--- config.mk ---
export PLATFORM = ihp-sg13g2
export DESIGN_NAME = instruction_ram_loader
export DESIGN_NICKNAME = d
export VERILOG_FILES = /design/src/rtl/loader_pkg.sv /design/src/rtl/word_assembler.sv /design/src/rtl/instruction_ram_loader.sv
export SDC_FILE = /design/constraint.sdc
export NUM_CORES = 1
export LEC_CHECK = 0
export BUFFER_PORTS_ARGS = -buffer_cell sg13g2_buf_2
export CAP_MARGIN = 20
export CORE_ASPECT_RATIO = 1.2
export CORE_UTILIZATION = 45
export CTS_CLUSTER_SIZE = 7
export DETAILED_ROUTE_END_ITERATION = 6
export GPL_TIMING_DRIVEN = 0
export PLACE_DENSITY_LB_ADDON = 0.05
export SLEW_MARGIN = 10
export SYNTH_ARGS = -nofsm -noshare
export SYNTH_HDL_FRONTEND = slang
export SYNTH_SLANG_ARGS = --single-unit
--- constraint.sdc ---
create_clock -name clock -period 2.3 [get_ports clock]
set_clock_uncertainty 0.05 [all_clocks]
set_input_delay 0.23 -clock clock [delete_from_list [all_inputs] [get_ports clock]]
set_output_delay 0.23 -clock clock [all_outputs]
set_load 0.005 [all_outputs]
--- src/rtl/loader_pkg.sv ---
// Shared types and constants for the boot-time instruction RAM loader.
package loader_pkg;

  typedef enum logic [2:0] {
    ST_IDLE,
    ST_LEN_HI,
    ST_LEN_LO,
    ST_DATA,
    ST_WRITE,
    ST_DONE,
    ST_ERROR
  } state_e;

  localparam int LEN_BYTES = 2;

  function automatic int bytes_per_word(input int data_width);
    return data_width / 8;
  endfunction

endpackage

--- src/rtl/word_assembler.sv ---
// Collects MSB-first stream bytes into one instruction word and flags the byte that completes it.
module word_assembler #(
  parameter int DATA_WIDTH = 32
) (
  input  logic                  clock,
  input  logic                  reset,
  input  logic                  clear,
  input  logic                  byte_en,
  input  logic [7:0]            byte_in,
  output logic [DATA_WIDTH-1:0] word_next,
  output logic                  word_ready
);
  import loader_pkg::*;

  localparam int BPW   = bytes_per_word(DATA_WIDTH);
  localparam int IDX_W = (BPW > 1) ? $clog2(BPW) : 1;

  logic [IDX_W-1:0]      idx_q, idx_d;
  logic [DATA_WIDTH-1:0] word_q, word_d;
  logic                  last_byte;

  // Shifting left means the first byte ends up in the top lane after BPW bytes.
  assign word_next  = (word_q << 8) | DATA_WIDTH'(byte_in);
  assign last_byte  = (idx_q == IDX_W'(BPW - 1));
  assign word_ready = byte_en && last_byte;

  always_comb begin
    idx_d  = idx_q;
    word_d = word_q;
    if (clear) begin
      idx_d  = '0;
      word_d = '0;
    end else if (byte_en) begin
      word_d = word_next;
      idx_d  = last_byte ? '0 : idx_q + 1'b1;
    end
  end

  always_ff @(posedge clock) begin
    if (!reset) begin
      idx_q  <= '0;
      word_q <= '0;
    end else begin
      idx_q  <= idx_d;
      word_q <= word_d;
    end
  end

endmodule

--- src/rtl/instruction_ram_loader.sv ---
// Boot loader: parses a length-prefixed byte stream and writes each word to sequential instruction RAM addresses.
module instruction_ram_loader #(
  parameter int ADDR_WIDTH = 10,
  parameter int DATA_WIDTH = 32,
  parameter int DEPTH      = 1024
) (
  input  logic                  clock,
  input  logic                  reset,
  input  logic                  start,
  input  logic [7:0]            byteIn,
  input  logic                  byteValid,
  output logic                  byteReady,
  output logic                  ramWriteEnable,
  output logic [ADDR_WIDTH-1:0] ramAddress,
  output logic [DATA_WIDTH-1:0] ramData,
  output logic                  cpuHold,
  output logic                  busy,
  output logic                  done,
  output logic                  error,
  output logic [ADDR_WIDTH:0]   wordCount
);
  import loader_pkg::*;

  localparam int LEN_W = 8 * LEN_BYTES;

  state_e                state_q, state_d;
  logic [LEN_W-1:0]      len_q, len_d;
  logic [ADDR_WIDTH:0]   cnt_q, cnt_d;
  logic [ADDR_WIDTH-1:0] addr_q, addr_d;
  logic [DATA_WIDTH-1:0] data_q, data_d;
  logic                  ready_q, ready_d, we_q, we_d, hold_q, hold_d;
  logic                  busy_q, busy_d, done_q, done_d, err_q, err_d;
  logic                  accept, asm_en, asm_clear, word_ready;
  logic [DATA_WIDTH-1:0] word_next;
  logic [LEN_W-1:0]      len_full;

  assign accept   = byteValid && ready_q;
  assign asm_en   = accept && (state_q == ST_DATA);
  assign len_full = {len_q[LEN_W-1:8], byteIn};

  word_assembler #(.DATA_WIDTH(DATA_WIDTH)) u_asm (
    .clock      (clock),
    .reset      (reset),
    .clear      (asm_clear),
    .byte_en    (asm_en),
    .byte_in    (byteIn),
    .word_next  (word_next),
    .word_ready (word_ready)
  );

  always_comb begin
    state_d   = state_q;
    len_d     = len_q;
    cnt_d     = cnt_q;
    addr_d    = addr_q;
    data_d    = data_q;
    we_d      = 1'b0;
    asm_clear = 1'b0;
    case (state_q)
      ST_IDLE, ST_DONE, ST_ERROR: begin
        if (start) begin
          state_d = ST_LEN_HI;
          cnt_d   = '0;
        end
      end
      ST_LEN_HI: begin
        if (accept) begin
          len_d   = {byteIn, len_q[7:0]};
          state_d = ST_LEN_LO;
        end
      end
      ST_LEN_LO: begin
        if (accept) begin
          len_d = len_full;
          // 17-bit compare keeps DEPTH=65536 representable.
          if (len_full == '0 || {1'b0, len_full} > (LEN_W + 1)'(DEPTH)) begin
            state_d = ST_ERROR;
          end else begin
            state_d   = ST_DATA;
            cnt_d     = '0;
            asm_clear = 1'b1;
          end
        end
      end
      ST_DATA: begin
        if (word_ready) begin
          state_d = ST_WRITE;
          we_d    = 1'b1;
          addr_d  = cnt_q[ADDR_WIDTH-1:0];
          data_d  = word_next;
        end
      end
      ST_WRITE: begin
        cnt_d   = cnt_q + 1'b1;
        state_d = (((LEN_W + 1)'(cnt_q) + 1'b1) == {1'b0, len_q}) ? ST_DONE : ST_DATA;
      end
      default: state_d = ST_IDLE;
    endcase

    ready_d = (state_d == ST_LEN_HI) || (state_d == ST_LEN_LO) || (state_d == ST_DATA);
    busy_d  = ready_d || (state_d == ST_WRITE);
    done_d  = (state_d == ST_DONE);
    err_d   = (state_d == ST_ERROR);
    hold_d  = (state_d != ST_DONE);
  end

  always_ff @(posedge clock) begin
    if (!reset) begin
      state_q <= ST_IDLE;
      len_q   <= '0;
      cnt_q   <= '0;
      addr_q  <= '0;
      data_q  <= '0;
      ready_q <= 1'b0;
      we_q    <= 1'b0;
      hold_q  <= 1'b1;
      busy_q  <= 1'b0;
      done_q  <= 1'b0;
      err_q   <= 1'b0;
    end else begin
      state_q <= state_d;
      len_q   <= len_d;
      cnt_q   <= cnt_d;
      addr_q  <= addr_d;
      data_q  <= data_d;
      ready_q <= ready_d;
      we_q    <= we_d;
      hold_q  <= hold_d;
      busy_q  <= busy_d;
      done_q  <= done_d;
      err_q   <= err_d;
    end
  end

  assign byteReady      = ready_q;
  assign ramWriteEnable = we_q;
  assign ramAddress     = addr_q;
  assign ramData        = data_q;
  assign cpuHold        = hold_q;
  assign busy           = busy_q;
  assign done           = done_q;
  assign error          = err_q;
  assign wordCount      = cnt_q;

endmodule
==> impl_metrics.ini, run 1 <==
[routing]
routed_via_density = 5.32
drc = 0
drt_iter0_drc = 263
totalWireLength_um = 17600
dr.pass1.iters = 4
wl_per_cell_um = 23.6
antenna_left = 0
vias = 3964

[floorplanning]
start_util_pct = 45.8
die_area_um2 = 31800
ios = 71
fp.dieH_um = 192
die_w_um = 166
core_area_um2 = 20200
rows = 41
tapCellCount = 0

[worst_setup_path]
worst_setup_path_end_kind = flip-flop
crit_path_max_fanout = 8
ff2ff_path_depth = 10
start_kind = flip-flop
r2r_start = wordCount[2]$_SDFFE_PN0P_
critical_path_class = flip-flop to flip-flop
crit_buf_inv = 3
rrSetupSlack_ns = 0.25
cp_slowest_cell = nor4_2
path_cells = buf_8, buf_1, nand4_1, buf_4, nor4_2, xnor2_1, a21oi_1, or4_1, o21ai_1, and2_1
cp.arrival_ns = 2.18
crit_required_ns = 2.42
cp_top_family = simple AND/OR/NAND/NOR gates
reg2reg_to = state_q[2]$_SDFF_PN0_
cp.depth = 10
slowest_delay_ns = 0.30

[yosys]
yosys.area.top_type = dfrbpq_1
netlist-cell-type-count = 31
netlist_area_um2 = 9230
synth-warning-count = 1
synth.area.top_cells = dfrbpq_1, mux2_1, nand2_1, a21oi_1, and2_1
netlist_instances = 519
yosys.area.top_type_share_pct = 55.2
ys_ff_latch = 104
synth.yosys.seq_area_share_pct = 55.2
syn_avg_cell_area_um2 = 17.8

[global_routing]
overflow = 0
grt_pass1_vias = 4136
antenna_found_initial = 0
grtUsageTotal_pct = 7.83
grt_max_degree = 17
grt_first_pass_wirelength_um = 28000

[final_layout]
nets = 751
layout-drive-gt1-share_pct = 14.1
fin_cells = 745
syn_to_final_growth_pct = 25.8
antenna-diode-count = 0

[min_path]
holdCritPathClass = primary input to flip-flop
hp-start = byteIn[3]
hold_end = u_asm.word_q[3]$_SDFFE_PP0P_
min_path_cells = 3

[clocking]
h-tree-depth = 4
numClockSinks = 104
cts_hold_buffers = 0
cts_setup_buffers = 0
post_cts_resize_count = 0
clkSlewWorstSetupHoldPaths_ns = 0.03
cts_tree = built
clockBufferDepth = 2
cts_made_buffers = 17
cts-root-buf = buf_8
clk_latency_ns = 0.30

[placement]
place_hpwl_um = 13900
gp_congestion = 0.474
portBuffers = 70
placed_cells = 720

[sta]
rsz0062_at_grt = false
max_slew.worst_pin.slew_ns = 0.551
finalCritPeriodShare_pct = 89.2
relSlewSlack_pct = 78.0
finalSetupViolCount = 0
finalHoldViolations = 0
max_freq_ghz = 0.487
layout_min_cycle_time_ns = 2.05
drv_fanout = 1
setup_tns_ns = 0
drv_slew = 0

[run_status]
status = complete, but fails checks
violations = max-fanout violations

[power_and_ir_drop]
peakVddDrop_v = 0.00747
power_mw = 4.16
p_leak_nw = 589
power_density_nw_per_um2 = 358

[run]
drv_cap = 0
==> layout make-up <==
type	instances	area [um^2]
Fill cell	1128	8550
Sequential cell	104	5090
Multi-Input combinational cell	357	3650
Timing Repair Buffer	98	838
Tie cell	104	755
Clock buffer	17	749
Buffer	44	412
Inverter	13	70.8
Clock inverter	8	43.5
==> layer usage <==
layer	vias to the layer above	GRT usage (%)	wire length, um
Metal1	2165	-	-
Metal2	1706	22.5	10400
Metal3	91	10.3	6430
Metal4	2	0.263	702
Metal5	-	0	12
==> stage by stage <==
step	hold slack (ns)	cell area, um^2	utilization, %	worst slack (ns)
after global placement	0.238	10600	52.6	0.456
after CTS	0.0943	11600	57.6	0.212
after floorplan	0.223	9980	-	0.732
after global routing	0.101	11600	57.6	0.0586
final	0.109	11600	57.6	0.248
after detailed placement	0.239	10800	53.6	0.236
==> cells by family (layout without fill, tap and decap cells) <==
family	Yosys count	in the layout	share of synthesized area, %
simple gates	212	212	19.4
flops	104	104	55.2
mux	45	45	9.06
buf+inv	57	180	5.23
other cells	1	104	0.0786
compound gates	87	87	8.94
xor+xnor	13	13	2.04
==> worst reg2reg max path: cells and delay by family (launching register included) <==
| family | cells | stage delay, ns |
|---|---|---|
| AO/OA/AOI/OAI | 2 | 0.33 |
| XOR/XNOR | 1 | 0.16 |
| buffers and inverters | 3 | 0.36 |
| flip-flops | 1 | 0.20 |
| AND/OR/NAND/NOR | 4 | 0.84 |
==> report_power, final <==
group	switching (mW)	internal (mW)
combinational	0.0797	0.0306
sequential	0.00377	2.46
clock	0.534	1.05
total	0.617	3.54
==> flip-flops by register name (all words and copies together) (netlist names) <==
signal and cells:
busy 1, byteReady 1, cpuHold 1, done 1
error 1, len_q 16, ramAddress 10, ramData 32
ramWriteEnable 1, state_q 3, u_asm.idx_q 2, u_asm.word_q 24
wordCount 11
==> cell usage after synthesis <==
master,count
nand4_1,3
nand3b_1,4
or4_1,1
nor3_2,1
nand2b_1,7
nand3_1,16
buf_1,28
mux4_1,1
and2_1,51
a21oi_1,57
nor3_1,8
nor4_1,5
a21o_1,3
dfrbpq_1,104
tiehi,1
buf_2,11
and4_1,2
xnor2_1,7
nor2_1,22
nor2b_1,4
nor4_2,1
or2_1,2
inv_1,13
xor2_1,6
a221oi_1,4
o21ai_1,21
buf_8,4
a22oi_1,2
mux2_1,44
nand2_1,85
buf_4,1
==> worst max-delay path by stage <==
| stage | from | endpoint | slack (ns) |
|---|---|---|---|
| floorplan | wordCount[3]$_SDFFE_PN0P_ | state_q[2]$_SDFF_PN0_ | 0.73 |
| global placement | wordCount[3]$_SDFFE_PN0P_ | done$_SDFF_PN0_ | 0.46 |
| detailed placement | wordCount[0]$_SDFFE_PN0P_ | done$_SDFF_PN0_ | 0.24 |
| CTS | wordCount[2]$_SDFFE_PN0P_ | state_q[2]$_SDFF_PN0_ | 0.21 |
| global route | wordCount[2]$_SDFFE_PN0P_ | state_q[2]$_SDFF_PN0_ | 0.06 |
| finish | wordCount[2]$_SDFFE_PN0P_ | state_q[2]$_SDFF_PN0_ | 0.25 |
==> cells in the final DEF (no fill, tap or decap), drive strengths merged <==
| cell | instances |
|---|---|
| a21oi | 57 |
| nor2b | 4 |
| a22oi | 2 |
| xor2 | 6 |
| inv | 21 |
| mux2 | 44 |
| nand3b | 4 |
| xnor2 | 7 |
| nand2 | 85 |
| nand3 | 16 |
| nand4 | 3 |
| nor3 | 9 |
| a221oi | 4 |
| or4 | 1 |
| nor4 | 6 |
| and2 | 51 |
| buf | 159 |
| nand2b | 7 |
| a21o | 3 |
| tiehi | 104 |
| o21ai | 21 |
| dfrbpq | 104 |
| and4 | 2 |
| nor2 | 22 |
| or2 | 2 |
| mux4 | 1 |
Note: power is estimated with default switching activity, not from simulation.
==> run 2: changes to the inputs <==
Settings changed: SETUP_SLACK_MARGIN from default to 0.3.
==> run 2 against run 1 <==
  * The run still ends with max-fanout violations unresolved
  * Sequential cell count stayed put
  * Non-clock buffer count is 3 higher
  * Utilization is 0.16 points higher
  * Sequential share of layout area is 0.12 points lower
  * Routed wire length is 0.13% higher
  * Clock-buffer cell count stayed put
  * Sequential power hardly changed
  * Combinational power hardly changed
==> impl_metrics.ini, run 2 (synthesis gave the netlist of run 1 again) <==
[routing]
wl_per_cell_um = 23.5
antenna_left = 0
drc = 0
totalWireLength_um = 17600
routed_via_density = 5.34
vias = 3995
dr.pass1.iters = 4
drt_iter0_drc = 241

[sta]
finalHoldViolations = 0
max_slew.worst_pin.slew_ns = 0.524
layout_min_cycle_time_ns = 1.86
max_freq_ghz = 0.538
rsz0062_at_grt = false
drv_slew = 0
setup_tns_ns = 0
relSlewSlack_pct = 79.1
drv_fanout = 1
finalCritPeriodShare_pct = 80.8
finalSetupViolCount = 0

[global_routing]
overflow = 0
grt_pass1_vias = 4142
grtUsageTotal_pct = 7.83
grt_max_degree = 17
grt_first_pass_wirelength_um = 28000
antenna_found_initial = 0

[floorplanning]
fp.dieH_um = 192
die_w_um = 166
ios = 71
die_area_um2 = 31800
rows = 41
start_util_pct = 45.8
tapCellCount = 0
core_area_um2 = 20200

[power_and_ir_drop]
p_sw_mw = 0.614
power_mw = 4.15
p_int_mw = 3.54
peakVddDrop_v = 0.00748
p_leak_nw = 587
comb_power_share_pct = 2.7
p_sw_share_pct = 14.8
clockPowerShare_pct = 38.1
power_frac_seq_pct = 59.2
power_density_nw_per_um2 = 357

[clocking]
cts_tree = built
clkSlewWorstSetupHoldPaths_ns = 0.03
cts_made_buffers = 17
clockBufferDepth = 2
clk_latency_ns = 0.30
numClockSinks = 104
cts-root-buf = buf_8
h-tree-depth = 4

[min_path]
min_path_cells = 3
holdCritPathClass = primary input to flip-flop

[final_layout]
layout-drive-gt1-share_pct = 14.8
syn_to_final_growth_pct = 26.1
largest_register_ffs = 32
antenna-diode-count = 0
nets = 754
final_cell_mix = dfrbpq_1, tiehi, buf_2

[worst_setup_path]
r2r_start = wordCount[2]$_SDFFE_PN0P_
crit_required_ns = 2.43
reg2reg_to = state_q[2]$_SDFF_PN0_
start_kind = flip-flop
endpoint = state_q[2]$_SDFF_PN0_
ff2ff_path_depth = 11
cp_common_cell = and2_1
crit_path_max_fanout = 8
worst_setup_path_end_kind = flip-flop
rrSetupSlack_ns = 0.44
critPathLaunch = wordCount[2]$_SDFFE_PN0P_
path_cells = buf_8, buf_1, nand4_1, buf_4, nor3_2, and2_1, a221oi_1, or4_1, o21ai_1, buf_2, and2_1
cp.arrival_ns = 1.98
cp_slowest_cell = or4_1
critical_path_class = flip-flop to flip-flop
slowest_delay_ns = 0.25

[placement]
gp_congestion = 0.474
portBuffers = 70
place_hpwl_um = 13900

[run_status]
violations = max-fanout violations
status = complete, but fails checks

[run]
drv_cap = 0
[run 2: cell types whose count changed in the layout (fill, tap and decap cells not counted), sizes merged]
cell,change
buf,+3
[run 2: per-layer routing]
metal   track usage, %  routed length, um  vias to the layer above
Metal1               -                  -                     2168
Metal2            22.6              10200                     1723
Metal3            10.3               6490                      104
Metal4           0.204                891                        0
Metal5               0                  0                        -
[run 2: cell type report]
class,instances,area [um^2]
Clock inverter,8,43.5
Tie cell,104,755
Inverter,13,70.8
Multi-Input combinational cell,357,3650
Buffer,44,412
Timing Repair Buffer,101,871
Sequential cell,104,5090
Clock buffer,17,749
Fill cell,1131,8520
[run 2: critical path: cells and delay by family, from the launching register on]
family / cells / cell delay (ns)
simple gates: 5 / 0.84
buf+inv: 4 / 0.47
flops: 1 / 0.20
compound gates: 2 / 0.18
[run 2: timing repair]
action	CTS	global route
setup buffers	2	1
pin swaps	1	1
hold buffers	0	0
hold endpoints to repair	0	0
setup endpoints to repair	14	15
gates resized for setup	1	3
gates cloned	0	0
[run 2: worst min path at each step]
stage / start / end / slack, ns
after floorplan: len_q[15]$_SDFFE_PN0P_ / len_q[15]$_SDFFE_PN0P_ / 0.22
after detailed placement: len_q[15]$_SDFFE_PN0P_ / len_q[15]$_SDFFE_PN0P_ / 0.24
after global placement: len_q[13]$_SDFFE_PN0P_ / len_q[13]$_SDFFE_PN0P_ / 0.24
final: byteIn[3] / u_asm.word_q[3]$_SDFFE_PP0P_ / 0.11
after CTS: byteIn[5] / u_asm.word_q[5]$_SDFFE_PP0P_ / 0.09
after global routing: byteIn[2] / u_asm.word_q[2]$_SDFFE_PP0P_ / 0.10
[run 2: power by group through the flow]
| stage | registers, mW | logic, mW | clock network (mW) |
|---|---|---|---|
| 3_3_place_gp | 2.48 | 0.102 | 0 |
| 4_1_cts | 2.46 | 0.109 | 1.62 |
| 6_report | 2.46 | 0.110 | 1.58 |
| 5_1_grt | 2.46 | 0.128 | 1.68 |
| 3_5_place_dp | 2.48 | 0.109 | 0 |
| 2_1_floorplan | 2.48 | 0.0652 | 0 |
[run 2: stage by stage]
| step | instances | worst slack (ns) | area [um^2] | utilization, % | hold WS [ns] |
|---|---|---|---|---|---|
| after floorplan | 622 | 0.732 | 9980 | - | 0.223 |
| after global placement | 692 | 0.456 | 10600 | 52.6 | 0.238 |
| after detailed placement | 720 | 0.236 | 10800 | 53.6 | 0.239 |
| after CTS | 747 | 0.352 | 11600 | 57.7 | 0.0943 |
| after global routing | 748 | 0.303 | 11600 | 57.7 | 0.101 |
| final | 748 | 0.441 | 11600 | 57.7 | 0.108 |
